The PDK used here is ASAP7 with modified .lib files: the timing, capacitance and power values were changed, while the .lef, .gds and wire RC files are unchanged. All results below are for the modified .lib, and differ from what the original PDK gives.

<file path="config.mk">
export PLATFORM = asap7
export DESIGN_NAME = seq_detector_param
export DESIGN_NICKNAME = d
export VERILOG_FILES = /design/src/rtl/seq_detector_param.sv
export SDC_FILE = /design/constraint.sdc
export NUM_CORES = 1
export LEC_CHECK = 0
export ABC_AREA = 1
export BUFFER_PORTS_ARGS = -buffer_cell BUFx2_ASAP7_75t_R
export CAP_MARGIN = 20
export CORE_MARGIN = 3
export CORE_UTILIZATION = 56
export CORNER = TC
export CTS_CLUSTER_SIZE = 20
export DETAILED_ROUTE_END_ITERATION = 10
export HOLD_SLACK_MARGIN = 12.0
export PLACE_DENSITY_LB_ADDON = 0.15
export SLEW_MARGIN = 20
export SYNTH_ARGS = -nofsm -noshare
export SYNTH_HDL_FRONTEND = slang
export SYNTH_SLANG_ARGS = --single-unit
export TC_NLDM_LIB_FILES = /design/modified/asap7sc7p5t_AO_RVT_TT_nldm_211120.lib /design/modified/asap7sc7p5t_INVBUF_RVT_TT_nldm_220122.lib /design/modified/asap7sc7p5t_OA_RVT_TT_nldm_211120.lib /design/modified/asap7sc7p5t_SIMPLE_RVT_TT_nldm_211120.lib /design/modified/asap7sc7p5t_SEQ_RVT_TT_nldm_220123.lib
</file>
<file path="constraint.sdc">
# times in ps, capacitances in fF
create_clock -name clk -period 200 [get_ports clk]
set_input_delay 10 -clock clk [delete_from_list [all_inputs] [get_ports clk]]
set_output_delay 10 -clock clk [all_outputs]
set_load 1 [all_outputs]
</file>
<file path="src/rtl/seq_detector_param.sv">
// Parametrised serial pattern detector: Mealy match on a programmable PAT_LEN-bit
// pattern, with a registered match copy and a saturating match counter.
module seq_detector_param #(
    parameter int                 PAT_LEN = 4,
    parameter logic [PAT_LEN-1:0] PATTERN = 4'b1101,
    parameter int                 CNT_W   = 8
) (
    input  logic                           clk,
    input  logic                           reset,
    input  logic                           en,
    input  logic                           din,
    input  logic                           overlap,
    input  logic                           load_pat,
    input  logic [PAT_LEN-1:0]             pat_in,
    input  logic                           clr_count,
    output logic                           match,
    output logic                           match_q,
    output logic [CNT_W-1:0]               match_count,
    output logic [$clog2(PAT_LEN+1)-1:0]   fill,
    output logic [PAT_LEN-1:0]             pattern
);

    localparam int                FW         = $clog2(PAT_LEN + 1);
    localparam logic [FW-1:0]     FILL_ARMED = FW'(PAT_LEN);
    localparam logic [FW-1:0]     FILL_READY = FW'(PAT_LEN - 1);
    localparam logic [FW-1:0]     FILL_ONE   = {{(FW-1){1'b0}}, 1'b1};
    localparam logic [CNT_W-1:0]  CNT_MAX    = {CNT_W{1'b1}};
    localparam logic [CNT_W-1:0]  CNT_ONE    = {{(CNT_W-1){1'b0}}, 1'b1};
    localparam logic [CNT_W-1:0]  CNT_ZERO   = {CNT_W{1'b0}};
    localparam logic [PAT_LEN-2:0] HIST_ZERO = {(PAT_LEN-1){1'b0}};
    localparam logic [FW-1:0]     FILL_ZERO  = {FW{1'b0}};

    logic [PAT_LEN-1:0] pattern_q, pattern_d;
    logic [PAT_LEN-2:0] hist_q, hist_d;
    logic [FW-1:0]      fill_q, fill_d;
    logic [CNT_W-1:0]   count_q, count_d;
    logic               match_dly_q;
    logic [PAT_LEN-1:0] window_s;
    logic               match_s;

    // Candidate window is the stored history plus the bit arriving this cycle.
    always_comb begin
        window_s = {hist_q, din};
        match_s  = en & ~load_pat & (fill_q >= FILL_READY) & (window_s == pattern_q);
    end

    // Next-state for pattern, history and fill; load_pat wins over en.
    always_comb begin
        pattern_d = pattern_q;
        hist_d    = hist_q;
        fill_d    = fill_q;
        if (load_pat) begin
            pattern_d = pat_in;
            hist_d    = HIST_ZERO;
            fill_d    = FILL_ZERO;
        end else if (en) begin
            if (match_s && !overlap) begin
                hist_d = HIST_ZERO;
                fill_d = FILL_ZERO;
            end else begin
                hist_d = window_s[PAT_LEN-2:0];
                fill_d = (fill_q == FILL_ARMED) ? fill_q : (fill_q + FILL_ONE);
            end
        end else begin
            hist_d = hist_q;
            fill_d = fill_q;
        end
    end

    // Saturating match counter; a clear beats a coincident match.
    always_comb begin
        count_d = count_q;
        if (clr_count) begin
            count_d = CNT_ZERO;
        end else if (match_s && (count_q != CNT_MAX)) begin
            count_d = count_q + CNT_ONE;
        end else begin
            count_d = count_q;
        end
    end

    // State registers; reset reloads the build-time pattern, not the last pat_in.
    always_ff @(posedge clk or posedge reset) begin
        if (reset) begin
            pattern_q   <= PATTERN;
            hist_q      <= HIST_ZERO;
            fill_q      <= FILL_ZERO;
            count_q     <= CNT_ZERO;
            match_dly_q <= 1'b0;
        end else begin
            pattern_q   <= pattern_d;
            hist_q      <= hist_d;
            fill_q      <= fill_d;
            count_q     <= count_d;
            match_dly_q <= match_s;
        end
    end

    assign match       = match_s;
    assign match_q     = match_dly_q;
    assign match_count = count_q;
    assign fill        = fill_q;
    assign pattern     = pattern_q;

endmodule

</file>
<file path="asap7_excerpts/config.mk">
# Some lines of asap7/config.mk
# A value set with ?= is a default, which the design's own settings replace.
export DONT_USE_CELLS          = *x1p*_ASAP7* *xp*_ASAP7*
export DONT_USE_CELLS          += SDF* ICG*
export IO_PLACER_H             ?= M4
export IO_PLACER_V             ?= M5
export PLACE_DENSITY ?= 0.60
export MIN_ROUTING_LAYER       ?= M2
export MIN_CLK_ROUTING_LAYER   ?= M4
export MAX_ROUTING_LAYER       ?= M7
</file>
<file path="asap7_excerpts/tech.lef">
# Some lines of asap7/lef/asap7_tech_1x_201209.lef
LAYER M1
  TYPE ROUTING ;
  DIRECTION VERTICAL ;
  PITCH 0.036 ;
  WIDTH 0.018 ;
END M1
LAYER M2
  TYPE ROUTING ;
  DIRECTION HORIZONTAL ;
  WIDTH 0.018 ;
  PITCH 0.045 0.036 ;
END M2
LAYER M3
  TYPE ROUTING ;
  DIRECTION VERTICAL ;
  PITCH 0.036 ;
  WIDTH 0.018 ;
END M3
LAYER M4
  TYPE ROUTING ;
  DIRECTION HORIZONTAL ;
  PITCH 0.048 ;
  WIDTH 0.024 ;
END M4
LAYER M5
  TYPE ROUTING ;
  DIRECTION VERTICAL ;
  PITCH 0.048 ;
  WIDTH 0.024 ;
END M5
LAYER M6
  TYPE ROUTING ;
  DIRECTION HORIZONTAL ;
  PITCH 0.064 ;
  WIDTH 0.032 ;
END M6
LAYER M7
  TYPE ROUTING ;
  DIRECTION VERTICAL ;
  PITCH 0.064 ;
  WIDTH 0.032 ;
  TYPE ROUTING ;
  DIRECTION VERTICAL ;
END M7
# Some lines of asap7/lef/asap7sc7p5t_28_R_1x_220121a.lef
SITE asap7sc7p5t
  CLASS CORE ;
  SIZE 0.054 BY 0.270 ;
END asap7sc7p5t
</file>
<file path="asap7_excerpts/setRC.tcl">
# Some lines of asap7/setRC.tcl
# kohm/um and fF/um, for estimates until the routed wires are extracted.
set_layer_rc -layer M2 -resistance 4.62311E-02 -capacitance 1.84542E-01
set_layer_rc -layer M3 -resistance 3.63251E-02 -capacitance 1.53955E-01
set_layer_rc -layer M4 -resistance 2.03083E-02 -capacitance 1.89434E-01
set_layer_rc -layer M5 -resistance 1.93005E-02 -capacitance 1.71593E-01
set_layer_rc -layer M6 -resistance 1.18619E-02 -capacitance 1.76146E-01
set_layer_rc -layer M7 -resistance 1.25311E-02 -capacitance 1.47030E-01
set_wire_rc -signal -resistance 3.23151E-02 -capacitance 1.73323E-01
set_wire_rc -clock -resistance 5.13971E-02 -capacitance 1.44549E-01
</file>
<file path="asap7_excerpts/modified/cells.lib">
/* modified .lib (not the original values) */
/* Excerpt of the modified library that the flow read. It holds, for a selection of cell families,
   the type with the most instances after synthesis of run 1. It also covers part of the worst setup
   path after synthesis of run 1. Delay tables are given for some arcs of that path, cut to the rows
   and columns near its slews and loads. Further tables are examples, with their first few index
   points only. Units and nominal conditions, the same in each file, are given once. Other cells,
   attributes and tables are omitted. */
/* /design/modified/asap7sc7p5t_AO_RVT_TT_nldm_211120.lib (modified) */
library (asap7sc7p5t_AO_RVT_TT_nldm_211120) {
  delay_model : table_lookup;
  capacitive_load_unit (1,ff);
  leakage_power_unit : "1pW";
  time_unit : "1ps";
  voltage_unit : "1V";
  nom_voltage : 0.7;
  lu_table_template (delay_template_7x7_x1) {
    variable_1 : input_net_transition;
    variable_2 : total_output_net_capacitance;
  }
  cell (AO21x1_ASAP7_75t_R) {
    area : 0.08748;
    leakage_power () {
      value : 80.0798;
    }
    pin (Y) {
      direction : output;
      function : "(A1 * A2) + (B)";
    }
    pin (A1) {
      direction : input;
      capacitance : 0.522663;
      rise_capacitance : 0.522663;
      fall_capacitance : 0.51463;
    }
    pin (A2) {
      direction : input;
      capacitance : 0.535819;
      rise_capacitance : 0.535819;
      fall_capacitance : 0.535433;
    }
    pin (B) {
      direction : input;
      capacitance : 0.536493;
      rise_capacitance : 0.530639;
      fall_capacitance : 0.536493;
    }
  }
  cell (AOI21x1_ASAP7_75t_R) {
    area : 0.11664;
    pin (Y) {
      direction : output;
      function : "(!A1 * !B) + (!A2 * !B)";
      timing () {
        related_pin : "A1";
        timing_sense : negative_unate;
        timing_type : combinational;
        cell_rise (delay_template_7x7_x1) {
          index_1 ("10, 20, 40");
          index_2 ("2.88, 5.76");
          values ( \
            "16.9699, 26.6618", \
            "19.1414, 28.9261", \
            "23.2768, 33.3314" \
          );
        }
      }
    }
    pin (A1) {
      direction : input;
      capacitance : 1.04577;
      rise_capacitance : 1.0329;
      fall_capacitance : 1.04577;
    }
    pin (A2) {
      direction : input;
      capacitance : 0.905492;
      rise_capacitance : 0.905492;
      fall_capacitance : 0.904717;
    }
    pin (B) {
      direction : input;
      capacitance : 1.06631;
      rise_capacitance : 1.06631;
      fall_capacitance : 1.06446;
    }
  }
}
/* /design/modified/asap7sc7p5t_INVBUF_RVT_TT_nldm_220122.lib (modified) */
library (asap7sc7p5t_INVBUF_RVT_TT_nldm_211120) {
  lu_table_template (delay_template_7x7_x1) {
    variable_1 : input_net_transition;
    variable_2 : total_output_net_capacitance;
  }
  power_lut_template (power_template_7x7_x1) {
    variable_1 : input_transition_time;
    variable_2 : total_output_net_capacitance;
  }
  cell (BUFx6f_ASAP7_75t_R) {
    area : 0.1458;
    leakage_power () {
      value : 208.729;
    }
    pin (Y) {
      direction : output;
      function : "A";
      timing () {
        related_pin : "A";
        timing_sense : positive_unate;
        timing_type : combinational;
        cell_rise (delay_template_7x7_x1) {
          index_1 ("5, 10, 20");
          index_2 ("2.88, 5.76");
          values ( \
            "12.6325, 14.7149", \
            "14.1211, 16.1993", \
            "16.9639, 19.0337" \
          );
        }
      }
    }
    pin (A) {
      direction : input;
      capacitance : 1.51562;
      rise_capacitance : 1.51413;
      fall_capacitance : 1.51562;
    }
  }
  cell (INVx1_ASAP7_75t_R) {
    area : 0.04374;
    leakage_power () {
      value : 25.0678;
    }
    pin (Y) {
      direction : output;
      function : "!A";
      timing () {
        related_pin : "A";
        timing_sense : negative_unate;
        timing_type : combinational;
        cell_rise (delay_template_7x7_x1) {
          index_1 ("5, 10");
          index_2 ("0.72, 1.44, 2.88");
          values ( \
            "5.24943, 7.47935, 11.8374", \
            "6.61151, 8.82808, 13.1578" \
          );
        }
      }
      internal_power () {
        related_pin : "A";
        rise_power (power_template_7x7_x1) {
          index_1 ("5, 10, 20");
          index_2 ("0.72, 1.44, 2.88");
          values ( \
            "0.0923978, 0.0948153, 0.0964486", \
            "0.0883401, 0.0906209, 0.0913193", \
            "0.0869174, 0.0883591, 0.0912251" \
          );
        }
      }
    }
    pin (A) {
      direction : input;
      capacitance : 0.725316;
      rise_capacitance : 0.725316;
      fall_capacitance : 0.724987;
    }
  }
}
/* /design/modified/asap7sc7p5t_OA_RVT_TT_nldm_211120.lib (modified) */
library (asap7sc7p5t_OA_RVT_TT_nldm_211120) {
  lu_table_template (delay_template_7x7_x1) {
    variable_1 : input_net_transition;
    variable_2 : total_output_net_capacitance;
  }
  cell (OA21x2_ASAP7_75t_R) {
    area : 0.10206;
    leakage_power () {
      value : 165.374;
    }
    pin (Y) {
      direction : output;
      function : "(A1 * B) + (A2 * B)";
      timing () {
        related_pin : "A1";
        timing_sense : positive_unate;
        timing_type : combinational;
        cell_rise (delay_template_7x7_x1) {
          index_1 ("5, 10, 20");
          index_2 ("1.44, 2.88, 5.76");
          values ( \
            "23.7694, 27.9254, 35.1386", \
            "25.4833, 29.6364, 36.8407", \
            "29.2137, 33.3037, 40.5207" \
          );
        }
      }
    }
    pin (A1) {
      direction : input;
      capacitance : 0.63234;
      rise_capacitance : 0.623745;
      fall_capacitance : 0.63234;
    }
    pin (A2) {
      direction : input;
      capacitance : 0.666776;
      rise_capacitance : 0.665673;
      fall_capacitance : 0.666776;
    }
    pin (B) {
      direction : input;
      capacitance : 0.652826;
      rise_capacitance : 0.652826;
      fall_capacitance : 0.644227;
    }
  }
}
/* /design/modified/asap7sc7p5t_SIMPLE_RVT_TT_nldm_211120.lib (modified) */
library (asap7sc7p5t_SIMPLE_RVT_TT_nldm_211120) {
  lu_table_template (delay_template_7x7_x1) {
    variable_1 : input_net_transition;
    variable_2 : total_output_net_capacitance;
  }
  power_lut_template (power_template_7x7_x1) {
    variable_1 : input_transition_time;
    variable_2 : total_output_net_capacitance;
  }
  cell (AND2x2_ASAP7_75t_R) {
    area : 0.08748;
    leakage_power () {
      value : 139.301;
    }
    pin (Y) {
      direction : output;
      function : "(A * B)";
    }
    pin (A) {
      direction : input;
      capacitance : 0.633157;
      rise_capacitance : 0.633157;
      fall_capacitance : 0.615835;
    }
    pin (B) {
      direction : input;
      capacitance : 0.689482;
      rise_capacitance : 0.689093;
      fall_capacitance : 0.689482;
    }
  }
  cell (AND4x2_ASAP7_75t_R) {
    area : 0.11664;
    pin (Y) {
      direction : output;
      function : "(A * B * C * D)";
      timing () {
        related_pin : "A";
        timing_sense : positive_unate;
        timing_type : combinational;
        cell_rise (delay_template_7x7_x1) {
          index_1 ("5, 10, 20");
          index_2 ("5.76, 11.52");
          values ( \
            "30.7218, 39.5577", \
            "31.4277, 40.2764", \
            "33.1514, 42.0095" \
          );
        }
      }
    }
    pin (A) {
      direction : input;
      capacitance : 0.778274;
      rise_capacitance : 0.777006;
      fall_capacitance : 0.778274;
    }
    pin (B) {
      direction : input;
      capacitance : 0.722013;
      rise_capacitance : 0.722013;
      fall_capacitance : 0.707691;
    }
    pin (C) {
      direction : input;
      capacitance : 0.718775;
      rise_capacitance : 0.718775;
      fall_capacitance : 0.702729;
    }
    pin (D) {
      direction : input;
      capacitance : 0.741219;
      rise_capacitance : 0.741219;
      fall_capacitance : 0.724598;
    }
  }
  cell (NAND2x1_ASAP7_75t_R) {
    area : 0.08748;
    leakage_power () {
      value : 63.8648;
    }
    pin (Y) {
      direction : output;
      function : "(!A) + (!B)";
    }
    pin (A) {
      direction : input;
      capacitance : 1.22783;
      rise_capacitance : 1.22783;
      fall_capacitance : 1.18292;
    }
    pin (B) {
      direction : input;
      capacitance : 1.22801;
      rise_capacitance : 1.22617;
      fall_capacitance : 1.22801;
    }
  }
  cell (NAND3x2_ASAP7_75t_R) {
    area : 0.2916;
    pin (Y) {
      direction : output;
      function : "(!A) + (!B) + (!C)";
      timing () {
        related_pin : "A";
        timing_sense : negative_unate;
        timing_type : combinational;
        cell_fall (delay_template_7x7_x1) {
          index_1 ("20, 40");
          index_2 ("2.88, 5.76");
          values ( \
            "8.98689, 11.9688", \
            "11.336, 15.3082" \
          );
        }
      }
    }
    pin (A) {
      direction : input;
      capacitance : 3.27836;
      rise_capacitance : 3.26819;
      fall_capacitance : 3.27836;
    }
    pin (B) {
      direction : input;
      capacitance : 3.20462;
      rise_capacitance : 3.20462;
      fall_capacitance : 3.07837;
    }
    pin (C) {
      direction : input;
      capacitance : 2.95699;
      rise_capacitance : 2.95699;
      fall_capacitance : 2.81197;
    }
  }
  cell (NOR2x1_ASAP7_75t_R) {
    area : 0.08748;
    leakage_power () {
      value : 69.7534;
    }
    pin (Y) {
      direction : output;
      function : "(!A * !B)";
      timing () {
        related_pin : "B";
        timing_sense : negative_unate;
        timing_type : combinational;
        cell_fall (delay_template_7x7_x1) {
          index_1 ("40, 80");
          index_2 ("0.72, 1.44, 2.88");
          values ( \
            "10.0837, 12.9191, 17.2948", \
            "13.3243, 17.1339, 23.1689" \
          );
        }
      }
      internal_power () {
        related_pin : "B";
        rise_power (power_template_7x7_x1) {
          index_1 ("5, 10");
          index_2 ("0.72, 1.44, 2.88");
          values ( \
            "0.127725, 0.130229, 0.132027", \
            "0.123676, 0.127528, 0.128596" \
          );
        }
      }
    }
    pin (A) {
      direction : input;
      capacitance : 0.901224;
      rise_capacitance : 0.867369;
      fall_capacitance : 0.901224;
    }
    pin (B) {
      direction : input;
      capacitance : 0.915462;
      rise_capacitance : 0.915462;
      fall_capacitance : 0.913239;
    }
  }
  cell (NOR2x2_ASAP7_75t_R) {
    area : 0.1458;
    pin (Y) {
      direction : output;
      function : "(!A * !B)";
      timing () {
        related_pin : "A";
        timing_sense : negative_unate;
        timing_type : combinational;
        cell_rise (delay_template_7x7_x1) {
          index_1 ("5, 10, 20, 40, 80");
          index_2 ("1.44, 2.88, 5.76");
          values ( \
            "6.22032, 8.1281, 11.8816", \
            "7.21505, 9.13519, 12.9074", \
            "8.78414, 10.9288, 14.7295", \
            "10.8784, 13.4529, 17.9491", \
            "13.5752, 16.9823, 22.6077" \
          );
        }
      }
    }
    pin (A) {
      direction : input;
      capacitance : 1.73771;
      rise_capacitance : 1.67638;
      fall_capacitance : 1.73771;
    }
    pin (B) {
      direction : input;
      capacitance : 1.84575;
      rise_capacitance : 1.84575;
      fall_capacitance : 1.83917;
    }
  }
  cell (OR3x1_ASAP7_75t_R) {
    area : 0.08748;
    leakage_power () {
      value : 50.3811;
    }
    pin (Y) {
      direction : output;
      function : "(A) + (B) + (C)";
      timing () {
        related_pin : "A";
        timing_sense : positive_unate;
        timing_type : combinational;
        cell_rise (delay_template_7x7_x1) {
          index_1 ("5, 10, 20");
          index_2 ("0.72, 1.44");
          values ( \
            "10.7768, 13.2556", \
            "12.1341, 14.6083", \
            "14.4629, 16.943" \
          );
        }
      }
    }
    pin (A) {
      direction : input;
      capacitance : 0.550103;
      rise_capacitance : 0.550103;
      fall_capacitance : 0.548153;
    }
    pin (B) {
      direction : input;
      capacitance : 0.514348;
      rise_capacitance : 0.503821;
      fall_capacitance : 0.514348;
    }
    pin (C) {
      direction : input;
      capacitance : 0.514614;
      rise_capacitance : 0.503105;
      fall_capacitance : 0.514614;
    }
  }
  cell (TIEHIx1_ASAP7_75t_R) {
    area : 0.04374;
    leakage_power () {
      value : 0.534868;
    }
    pin (H) {
      direction : output;
      function : "1";
    }
  }
  cell (XOR2x2_ASAP7_75t_R) {
    area : 0.16038;
    leakage_power () {
      value : 174.685;
    }
    pin (Y) {
      direction : output;
      function : "(A * !B) + (!A * B)";
      timing () {
        related_pin : "A";
        timing_sense : positive_unate;
        timing_type : combinational;
        when : "!B";
        cell_rise (delay_template_7x7_x1) {
          index_1 ("5, 10, 20");
          index_2 ("1.44, 2.88, 5.76");
          values ( \
            "14.3343, 16.7654, 20.9318", \
            "15.085, 17.5144, 21.6807", \
            "16.4769, 18.8949, 23.0467" \
          );
        }
      }
    }
    pin (A) {
      direction : input;
      capacitance : 1.05896;
      rise_capacitance : 0.965019;
      fall_capacitance : 1.05896;
    }
    pin (B) {
      direction : input;
      capacitance : 1.11784;
      rise_capacitance : 1.11784;
      fall_capacitance : 1.10899;
    }
  }
}
/* /design/modified/asap7sc7p5t_SEQ_RVT_TT_nldm_220123.lib (modified) */
library (asap7sc7p5t_SEQ_RVT_TT_nldm_220123) {
  lu_table_template (delay_template_7x7) {
    variable_1 : input_net_transition;
    variable_2 : total_output_net_capacitance;
  }
  power_lut_template (passive_power_template_7x1) {
    variable_1 : input_transition_time;
  }
  cell (DFFASRHQNx1_ASAP7_75t_R) {
    area : 0.37908;
    leakage_power () {
      value : 201.988;
    }
    pin (QN) {
      direction : output;
      function : "IQN";
      timing () {
        related_pin : "CLK";
        timing_sense : non_unate;
        timing_type : rising_edge;
        cell_fall (delay_template_7x7) {
          index_1 ("5, 10");
          index_2 ("2.88, 5.76");
          values ( \
            "63.1831, 75.8066", \
            "64.8087, 77.432" \
          );
        }
      }
    }
    pin (CLK) {
      direction : input;
      capacitance : 0.587882;
      rise_capacitance : 0.587882;
      fall_capacitance : 0.585592;
      internal_power () {
        when : "(!D * !RESETN * !SETN * !QN)";
        rise_power (passive_power_template_7x1) {
          index_1 ("5, 10");
          values ( \
            "0.218951, 0.216569" \
          );
        }
      }
    }
    pin (D) {
      direction : input;
      capacitance : 0.713332;
      rise_capacitance : 0.713332;
      fall_capacitance : 0.709619;
    }
    pin (RESETN) {
      direction : input;
      capacitance : 0.939533;
      rise_capacitance : 0.939533;
      fall_capacitance : 0.936401;
    }
    pin (SETN) {
      direction : input;
      capacitance : 1.3709;
      rise_capacitance : 1.36809;
      fall_capacitance : 1.3709;
    }
    ff (IQN,IQNN) {
      clear : "!SETN";
      clocked_on : "CLK";
      next_state : "!D";
      preset : "!RESETN";
    }
  }
}
</file>
The following results are with the modified .lib, not the original.
---- Cells and area after synthesis of run 1, for the excerpt's cell types ----
cells by type
  cell                           count  total area (um^2)
  NOR2x1                         30     2.624
  INVx1                          22     0.962
  DFFASRHQNx1                    19     7.203
  AO21x1                         9      0.787
  NOR2x2                         7      1.021
  AND2x2                         6      0.525
  NAND2x1                        5      0.437
  XOR2x2                         4      0.642
  AOI21x1                        4      0.467
  OA21x2                         2      0.204
  NAND3x2                        1      0.292
  BUFx6f                         1      0.146
  AND4x2                         1      0.117
  OR3x1                          1      0.087
  TIEHIx1                        1      0.044
  types not in the excerpt (11)  33     4.476
  total                          146    20.033

---- Slew, load and delay along the worst setup path after synthesis of run 1 ----
OpenSTA, ideal clock, no wires.
start of the path
  path kind ............................... flip-flop to flip-flop
  launch clock arrival .................... 0.0 ps
arc by arc
  cell         arc        edge in and out  slew at the input (ps)  fanout  output load (fF)  arc delay (ps)  arrival at the output (ps)
  DFFASRHQNx1  CLK -> QN  rise -> fall     0.0                     3       3.58              64.6            64.6
  NOR2x2       A -> Y     fall -> rise     40.1                    6       4.28              15.6            80.3
  AND4x2       A -> Y     rise -> rise     19.9                    4       6.51              34.3            114.6
  NAND3x2      A -> Y     rise -> fall     26.5                    5       4.82              12.0            126.5
  AOI21x1      A1 -> Y    fall -> rise     15.9                    5       4.58              24.0            150.5
  NOR2x1       B -> Y     rise -> fall     40.1                    1       1.74              13.8            164.4
  NOR2x2       A -> Y     fall -> rise     14.4                    1       0.71              6.9             171.3
at the end point
  arrival time ............................ 171.3 ps
  data required time ...................... 182.6 ps
  path slack .............................. 11.3 ps

The following results are with the modified .lib, not the original.
==> metrics.md, run 1 <==
| Metric | Value |
|---|---|
| Status | completed |
| Via density | between 5 and 6 |
| Detailed-route via count | approximately 1,500 |
| CTS Buffer Depth | 2 |
| Core ar. | 33.68 µm² |
| Synth-to-layout area growth | 36.10% |
| Slew HR | ~84% |
| Post-DP HPWL | 326 µm |
| Worst skew pair latency | 43 ps |
| H-tree depth | 1 |
| Routability cong. | about 0.47 |
| IO Count | 28 |
| Ys Warns | 1 |
| Total Die Area | 143.5 µm² |
| Combinational share of power | between 50% and 60% |
| Fin crit share | a little over nine tenths |
| VDD IR max | slightly above 5 mV |
| Max Cap Viol | 0 |
| Synth top cells by count | 30 x NOR2x1, 22 x INVx1, 19 x DFFASRHQNx1 |
| Fillers | ~170 |
| Fin cells | 275 |
| Min setup slack post-route | approximately 3.5 ps |
| Worst Path Arrival | 187 ps |
| Max frequency | between 5 and 6 GHz |
| IO buf count | 27 |
| # diodes | 0 |
| First-pass GRT wire length | 703 µm |
| DRC Markers | 0 |
| Sequential Power Share | a little under a third |
| RSZ-0062 raised after global routing | true |
| Cell variety after synth | 26 |
| Top FF cell, synth | DFFASRHQNx1 |
| Top cells by area in the synthesized netlist | DFFASRHQNx1 36%, NOR2x1 13%, NOR3x1 10%, NOR2x2 5.1%, INVx1 4.8% |
| Clock skew | around 4.6 ps |
| Wirelength per Cell | ~1.6 µm |
| Setup violators final | 0 |
| Setup TNS Final | 0 ps |
| Placed cell area | about 24 µm² |
| Top cell type's share of synthesized area | around 36% |
| GRT Total Usage | around 3.7% |
| Crit start category | flop |
| Vias in the first global route | 1,564 |
| WP data required | between 150 and 200 ps |
| Nets@finish | ~250 |
| Critical path peak fanout | 3 |
| Hold Vio Cnt, Final | 0 |
| Place WS | 9.605 ps |
| Fin. max-slew vios | 0 |
| Die Span X | 11.98 µm |
| Pwr per Cell Area | 11,020 nW/µm² |
| Initial DRC count | 29 |
| Root buffer cell | BUFx2 |
| Asr flop ratio synth | 100.0% |
| End of the critical path | match |
| Yosys reg bits | 19 |
| Crit. End Element | primary output |
| Share of post-route cells with drive strength above 1 | 45.06% |
| Clock transition at path regs | 34 ps |
| Pre-antenna DRT Iters | 2 |
| TritonCTS clock tree | done |
| Cell taking the most area after synthesis | DFFASRHQNx1 |
| Cell row count | 21 |
| GRT overflow | 0 |
| Worst Tran Pin Value | 50.24 ps |
| R2R Path Start | fill[2]$_DFFE_PP0P_ |
| Most common cell in the netlist | NOR2x1 |
| CP Launch Point | fill[2]$_DFFE_PP0P_ |
| Post-DRT Antenna Nets | 0 |
| Height of the chip | between 10 and 15 µm |
| Sequential share of the synthesized area | 35.95% |
| FF-to-FF End | match_count[6]$_DFFE_PP0P_ |
| Mean area per synthesized cell | ~0.14 µm² |
| Period minus WS final | a little under 200 ps |
| Clk sink count | 19 |
| Int Power | 0.1551 mW |
| Worst Setup Path Type | reg2out |
| Post-Synthesis Cells | ~150 |
| Clk pwr share | roughly 18% |
| Sw Share | about half |
| Inserted Clock Buffers | 3 |
| NetSw | 0.1454 mW |
| R2r setup slk | ~3.8 ps |
| R2r worst-path depth | 8 |
| Post-route cell area | around 27 µm² |
| Detailed Route WL | 429 µm |
| Placed insts | 235 |
| Mapped cell area | between 20 and 25 µm² |
| Initial Utilization | between 50% and 60% |
| Final hold slack | roughly 16 ps |
| HP Class | in2async |
| Largest net degree at the start of global routing | 11 |
| Leak | 12.54 nW |
flip-flops by register name (all words and copies together), names as in the netlist:
| signal | count |
|---|---|
| match_count | 8 |
| match_q | 1 |
| hist_q | 3 |
| pattern | 4 |
| fill | 3 |
final cells by class:
type	instances	area, µm²	share of cell area [%]
multi-input cells	96	11.23	41.18
inverters	27	1.298	4.759
tie cells	19	0.8311	3.048
repair buffers	68	5.190	19.04
clock buffers	4	0.2916	1.070
flip-flops and latches	19	7.203	26.42
well taps	42	1.225	4.492
timing repair:
item / 4_1_cts / 5_1_grt
gates resized for setup: 2 / 1
hold endpoints to repair: 29 / 0
endpoints found under the setup margin: 1 / 2
hold buffers: 26 / 0
setup buffers: 6 / 4
worst max-delay path: stages, from the launching register on:
cell and delay [ps]:
DFFASRHQNx1 73, INVx3 12, NOR2x2 10, NOR2x1 7, AND4x2 24, BUFx3 15
power by group through the flow:
stage	combinational (mW)	sequential [mW]	clock, mW
4_1_cts	0.146	0.0926	0.0566
3_3_place_gp	0.121	0.0980	0
3_5_place_dp	0.122	0.0987	0
2_1_floorplan	0.0973	0.0970	0
6_report	0.153	0.0926	0.0547
5_1_grt	0.162	0.0932	0.0608
how the worst min path moves through the flow:
| stage | endpoint | slack, ps | cells past startpoint |
|---|---|---|---|
| 2_1_floorplan | hist_q[0]$_DFFE_PP0P_ | 16 | 1 |
| 3_5_place_dp | pattern[1]$_DFFE_PP0P_ | 30 | 2 |
| 6_report | pattern[0]$_DFFE_PP1P_ | 16 | 5 |
| 5_1_grt | hist_q[0]$_DFFE_PP0P_ | 13 | 4 |
| 3_3_place_gp | pattern[1]$_DFFE_PP0P_ | 30 | 2 |
| 4_1_cts | hist_q[0]$_DFFE_PP0P_ | 14 | 4 |
layer usage:
layer	vias to the layer above	GRT usage (%)	wire length, µm
M4	21	1.754	40
M6	0	0	0
M5	0	1.728	23
M7	-	0	0
M1	600	-	-
M2	786	6.177	139
M3	61	8.248	227
layout by cell type (no fill, tap or decap), drive strengths merged:
cell type,n
OR3,1
OA21,2
INV,27
XNOR2,3
AOI21,4
AND4,3
NOR2,37
DFFASRHQN,19
BUF,72
AO21,9
NAND3,1
NOR3,15
XOR2,4
TIEHI,19
NAND2,5
AND3,5
AND2,7
through the flow:
stage	util, %	total power [mW]
3_5_place_dp	71.60	0.2206
4_1_cts	79.87	0.2952
2_1_floorplan	-	0.1943
5_1_grt	80.95	0.3165
6_report	80.95	0.3005
3_3_place_gp	71.60	0.2186
cell families (layout without fill, tap and decap cells):
| group | count (synthesis) | count (layout) | synth area share, % |
|---|---|---|---|
| xor gates and xnor gates | 7 | 7 | 5.677 |
| and+or+nand+nor | 74 | 74 | 42.72 |
| DFF | 19 | 19 | 35.95 |
| AOI/OAI and AO/OA | 15 | 15 | 7.278 |
| other | 1 | 19 | 0.2183 |
| buffers and inverters | 30 | 99 | 8.151 |
Note: power is estimated with default switching activity, not from simulation.
==> run 2: changes to the inputs <==
- CELL_PAD_IN_SITES_DETAIL_PLACEMENT: not set -> 1
- CELL_PAD_IN_SITES_GLOBAL_PLACEMENT: not set -> 1
- CORE_UTILIZATION: 56 -> 44
The following results are with the modified .lib, not the original.
==> run 2 against run 1 <==
Against the previous run: the run now ends with negative setup slack unresolved; clock skew down 0.32 ps; hold slack got worse by 2.2 ps; final cell count rose by 1.1%; core utilization shrank 17 points; worst setup slack lost 10 ps; register-to-register slack lost 10 ps; via count shrank 1.2%; highest routed layer unchanged.
==> metrics.md, run 2 (same netlist as run 1, synthesis figures left out) <==
| Metric | Value |
|---|---|
| Via density | approximately 5.2 |
| Post-DP HPWL | ~350 µm |
| RSZ-0062 raised after global routing | true |
| Worst Path Arrival | approximately 230 ps |
| Max incr delay on CP | about 75 ps |
| Max Cap Viol | 0 |
| IO buf count | 27 |
| Final hold slack | 14.20 ps |
| IO Count | 28 |
| Leak | approximately 13 nW |
| Detailed-route via count | between 1,000 and 1,500 |
| Inserted Clock Buffers | 3 |
| GRT Total Usage | about 3.5% |
| Worst skew pair latency | between 40 and 50 ps |
| Violated checks | negative setup slack |
| Largest net degree at the start of global routing | 15 |
| Worst Tran Pin Value | around 110 ps |
| Routability cong. | 0.5183 |
| # diodes | 0 |
| Commonest non-fill, non-tap cell in the layout | BUFx2 |
| Crit-path cells | BUFx3 -> XNOR2x1 -> NOR2x1 -> AND4x2 -> AND2x4 -> NOR3x1 -> NOR2x2 |
| First-pass GRT wire length | roughly 750 µm |
| Root buffer cell | BUFx2 |
| Clock transition at path regs | around 35 ps |
| Height of the chip | roughly 13 µm |
| Status | finished, violations left |
| VDD IR max | around 2.9 mV |
| Nets@finish | roughly 240 |
| DRT M2 WL | 148 µm |
| Min setup slack post-route | -6.672 ps |
| Worst Setup Path Type | reg2reg |
| Fillers | between 300 and 400 |
| Max frequency | 4.839 GHz |
| Post-DRT Antenna Nets | 0 |
| Final Core Density | a little under two thirds |
| Fin crit share | 103.3% |
| Setup TNS Final | -30.57 ps |
| Core ar. | 43.39 µm² |
| Vias in the first global route | between 1,500 and 2,000 |
| Slew HR | ~64% |
| WP data required | roughly 230 ps |
| Place WS | approximately 8.0 ps |
| Period minus WS final | between 200 and 250 ps |
| Pre-antenna DRT Iters | 2 |
| Share of post-route cells with drive strength above 1 | 46.09% |
| Fin. max-slew vios | 0 |
| Wirelength per Cell | approximately 1.7 µm |
| DRC Markers | 0 |
| Length of routed M3 wiring | about 250 µm |
| Crit start category | flop |
| GRT overflow | 0 |
| TritonCTS clock tree | done |
| Critical path peak fanout | 6 |
| Synth-to-layout area growth | 38.50% |
| Initial Utilization | 46.17% |
| Initial DRC count | 13 |
| Max FFs per register | 8 |
| Pwr per Cell Area | 11,030 nW/µm² |
| Post-route cell area | around 28 µm² |
| Total Die Area | ~160 µm² |
| Cell row count | 24 |
| Crit. End Element | flop |
| Die Span X | approximately 13 µm |
| Placed cell area | between 20 and 25 µm² |
| Wire length on M4 | between 30 and 40 µm |
| Setup violators final | 8 |
| H-tree depth | 1 |
| Crit-path slowest cell | DFFASRHQNx1 |
| HP Class | in2async |
| Commonest non-fill, non-tap cells in the layout | 53 x BUFx2, 29 x NOR2x1, 22 x INVx1 |
| CTS Buffer Depth | 2 |
| Clock skew | about 4.3 ps |
| Hold Vio Cnt, Final | 0 |
| Detailed Route WL | around 460 µm |
| Clk sink count | 19 |
-- run 2: cell count changes in the layout (fill, tap and decap cells not counted) --
cell / change
NOR3x2: +3
NOR3x1: -3
AND4x1: -1
BUFx3: -1
AND4x2: +1
BUFx10: +1
BUFx2: -3
-- run 2: per-layer routing --
metal | global-route usage [%] | share of wire [%] | vias to the layer above
M7 | 0 | 0 | -
M6 | 0 | 0 | 0
M5 | 1.179 | 4.6 | 0
M4 | 1.546 | 8.3 | 21
M3 | 8.041 | 54 | 56
M2 | 6.287 | 32 | 781
M1 | - | - | 593
-- run 2: metrics by stage --
step | cells | power (mW)
2_1_floorplan | 164 | 0.1943
3_3_place_gp | 242 | 0.2195
3_5_place_dp | 242 | 0.2222
4_1_cts | 277 | 0.3066
5_1_grt | 278 | 0.3215
6_report | 278 | 0.3059
-- run 2: repair_timing --
action	4_1_cts	5_1_grt
pin swaps	4	3
setup buffers	7	1
gates resized for setup	3	4
endpoints found under the setup margin	1	10
hold endpoints to repair	31	0
hold buffers	24	0
-- run 2: area by class of cell --
type | instances | area [µm²] | area share [%]
tie | 19 | 0.8311 | 2.995
timing repair buffer | 65 | 4.957 | 17.87
tap | 48 | 1.400 | 5.045
sequential | 19 | 7.203 | 25.96
multi-input combinational | 96 | 11.63 | 41.93
clock buffer | 4 | 0.4228 | 1.524
inverter | 27 | 1.298 | 4.677
-- run 2: final timing paths --
kind,startpoint,end,slack [ps],cells after the start
worst max register to register,pattern[0]$_DFFE_PP1P_,match_count[3]$_DFFE_PP0P_,-7,7
worst min-delay path,reset,match_count[6]$_DFFE_PP0P_,14,4
worst min register to register,match_count[5]$_DFFE_PP0P_,match_count[5]$_DFFE_PP0P_,65,3
max in group asynchronous,reset,match_count[5]$_DFFE_PP0P_,118,5
worst max-delay path,pattern[0]$_DFFE_PP1P_,match_count[3]$_DFFE_PP0P_,-7,7
min in group clk,din,hist_q[0]$_DFFE_PP0P_,18,4
-- run 2: critical path, delay by kind of cell, from the launching register on --
| kind | cells | cell delay [ps] |
|---|---|---|
| XOR/XNOR | 1 | 13 |
| buffers and inverters | 1 | 25 |
| flip-flops | 1 | 75 |
| AND/OR/NAND/NOR | 5 | 78 |
-- run 2: where the power goes --
group / switching, mW / internal, mW
Clock: 0.0431 / 0.0234
Sequential: 0.0120 / 0.0809
Combinational: 0.0899 / 0.0566
Total: 0.145 / 0.161
==> run 3: changes to the inputs <==
- CAP_MARGIN: 20 -> not set
- RECOVER_POWER: not set -> 100
The following results are with the modified .lib, not the original.
==> run 3 against run 2 <==
Against the previous run: the run still ends with negative setup slack unresolved; non-clock buffer count did not move; clock power rose by 0.6%; clock skew rose by 0.42 ps; via count fell by 0.28%; highest routed layer unchanged; register-to-register slack barely moved; power barely moved; global-route usage did not move; combinational power barely moved; die area did not move; cell area fell by 0.10%; sequential power barely moved; clock-buffer cell count did not move.
==> metrics.md, run 3 (same netlist as run 1, synthesis figures left out) <==
| Metric | Value |
|---|---|
| Nets@finish | around 240 |
| Detailed Route WL | between 400 and 500 µm |
| TritonCTS clock tree | done |
| FF-to-FF End | match_count[3]$_DFFE_PP0P_ |
| M2 global-route usage | under 10% |
| Critical path peak fanout | 6 |
| Clock transition at path regs | 36 ps |
| Hold Vio Cnt, Final | 0 |
| Die Span X | roughly 13 µm |
| Period minus WS final | between 200 and 250 ps |
| Post-DP HPWL | approximately 350 µm |
| Wirelength per Cell | around 1.7 µm |
| Min setup slack post-route | -7.148 ps |
| Clk sink count | 19 |
| IO buf count | 27 |
| H-tree depth | 1 |
| Status | finished, violations left |
| Vias in the first global route | about 1,600 |
| Most used routing layer | M3 |
| VDD IR max | 2.877 mV |
| Worst Setup Path Type | reg2reg |
| Violated checks | negative setup slack |
| GRT M4 Usage | between 1.5 and 2% |
| CP delay by family, top | simple AND/OR/NAND/NOR gates |
| Crit-path slowest cell | DFFASRHQNx1 |
| Fin. max-slew vios | 0 |
| DRC Markers | 0 |
| M3 Track Usage GR | slightly above 8% |
| CP Launch Point | pattern[0]$_DFFE_PP1P_ |
| Slew HR | around two thirds |
| Clock skew | approximately 4.7 ps |
| Routability cong. | 0.5183 |
| Fin crit share | 103.6% |
| Commonest non-fill, non-tap cell in the layout | BUFx2 |
| Detailed-route via count | ~1,400 |
| Initial DRC count | 13 |
| Pwr per Cell Area | 11,040 nW/µm² |
| Largest net degree at the start of global routing | 15 |
| # diodes | 0 |
| Worst Tran Pin Value | approximately 110 ps |
| GRT Total Usage | 3.544% |
| Setup violators final | 9 |
| WP data required | about 230 ps |
| Leak | about 13 nW |
| R2r worst-path depth | 7 |
| Crit. End Element | flop |
| Total Die Area | 162.5 µm² |
| RSZ-0062 raised after global routing | true |
| Post-DRT Antenna Nets | 0 |
| Commonest non-fill, non-tap cells in the layout | 55 x BUFx2, 29 x NOR2x1, 22 x INVx1 |
| Worst skew pair latency | around 44 ps |
| Initial Utilization | a little under half |
| Inserted Clock Buffers | 3 |
| Setup TNS Final | -34.46 ps |
| GRT overflow | 0 |
| Cell row count | 24 |
| Height of the chip | between 10 and 15 µm |
| HP Class | in2async |
| Max frequency | 4.827 GHz |
| Crit-path cells | BUFx3 -> XNOR2x1 -> NOR2x1 -> AND4x2 -> AND2x4 -> NOR3x1 -> NOR2x2 |
| Max FFs per register | 8 |
| Pre-antenna DRT Iters | 2 |
| CTS Buffer Depth | 2 |
| Worst Path Arrival | about 240 ps |
| Root buffer cell | BUFx2 |
| Via density | roughly 5.2 |
| Share of post-route cells with drive strength above 1 | a little under half |
| Max Cap Viol | 0 |
| Core ar. | roughly 43 µm² |
| R2r setup slk | -7 ps |
| First-pass GRT wire length | around 750 µm |
| Buf/Inv on CP | 1 |
| R2R Path Start | pattern[0]$_DFFE_PP1P_ |
| Max incr delay on CP | between 70 and 80 ps |
| Synth-to-layout area growth | 38.35% |
| Place WS | about 8 ps |
| Crit start category | flop |
| IO Count | 28 |
## run 3: cell types whose count changed in the layout (fill, tap and decap cells not counted)
cell	delta
BUFx3	-2
BUFx2	+2
## run 3: final cells by class
| type | count | area [µm²] |
|---|---|---|
| fill | 346 | 15.67 |
| multi-input combinational | 96 | 11.63 |
| sequential | 19 | 7.203 |
| timing repair buffer | 65 | 4.928 |
| tap | 48 | 1.400 |
| inverter | 27 | 1.298 |
| tie | 19 | 0.8311 |
| clock buffer | 4 | 0.4228 |
## run 3: through the flow
stage                     instance area (µm²)  util (%)  hold WS [ps]  power (mW)  cells
final                                   27.72     63.88         13.97      0.3061    278
after global routing                    27.72     63.88         15.88      0.3212    278
after CTS                               27.25     62.80         13.40      0.3066    277
after detailed placement                24.38     56.18         30.27      0.2222    242
after global placement                  24.38     56.18         29.84      0.2195    242
after floorplan                         20.82         -         15.82      0.1943    164
## run 3: tightest hold or removal path, delay by kind of cell
| family | cells | cell delay, ps |
|---|---|---|
| buffers and inverters | 4 | 84 |
## run 3: power breakdown
group | leakage, nW | switching [mW] | internal (mW)
registers | 2.17 | 0.0120 | 0.0809
clock network | 0.261 | 0.0436 | 0.0234
logic | 10.3 | 0.0899 | 0.0563
total | 12.7 | 0.145 | 0.161
## run 3: timing repair
item / in CTS / in global routing
hold buffers: 24 / 0
hold endpoints to repair: 31 / 0
setup buffers: 7 / 1
resized for setup: 3 / 4
pin swaps: 4 / 3
setup endpoints to repair: 1 / 10
## run 3: worst max-delay path by stage
stage | slack [ps] | endpoint | cells past startpoint
3_3_place_gp | 11 | fill[2]$_DFFE_PP0P_ | 7
6_report | -7 | match_count[3]$_DFFE_PP0P_ | 7
4_1_cts | -6 | fill[0]$_DFFE_PP0P_ | 9
3_5_place_dp | 8 | fill[2]$_DFFE_PP0P_ | 7
5_1_grt | -12 | match_count[3]$_DFFE_PP0P_ | 7
2_1_floorplan | 11 | match_count[2]$_DFFE_PP0P_ | 6
## run 3: routing by layer
metal | part of all wire [%] | wire length (µm) | vias up
M5 | 4.6 | 21 | 0
M6 | 0 | 0 | 0
M7 | 0 | 0 | -
M3 | 55 | 252 | 54
M1 | - | - | 593
M2 | 32 | 148 | 779
M4 | 8.1 | 37 | 21
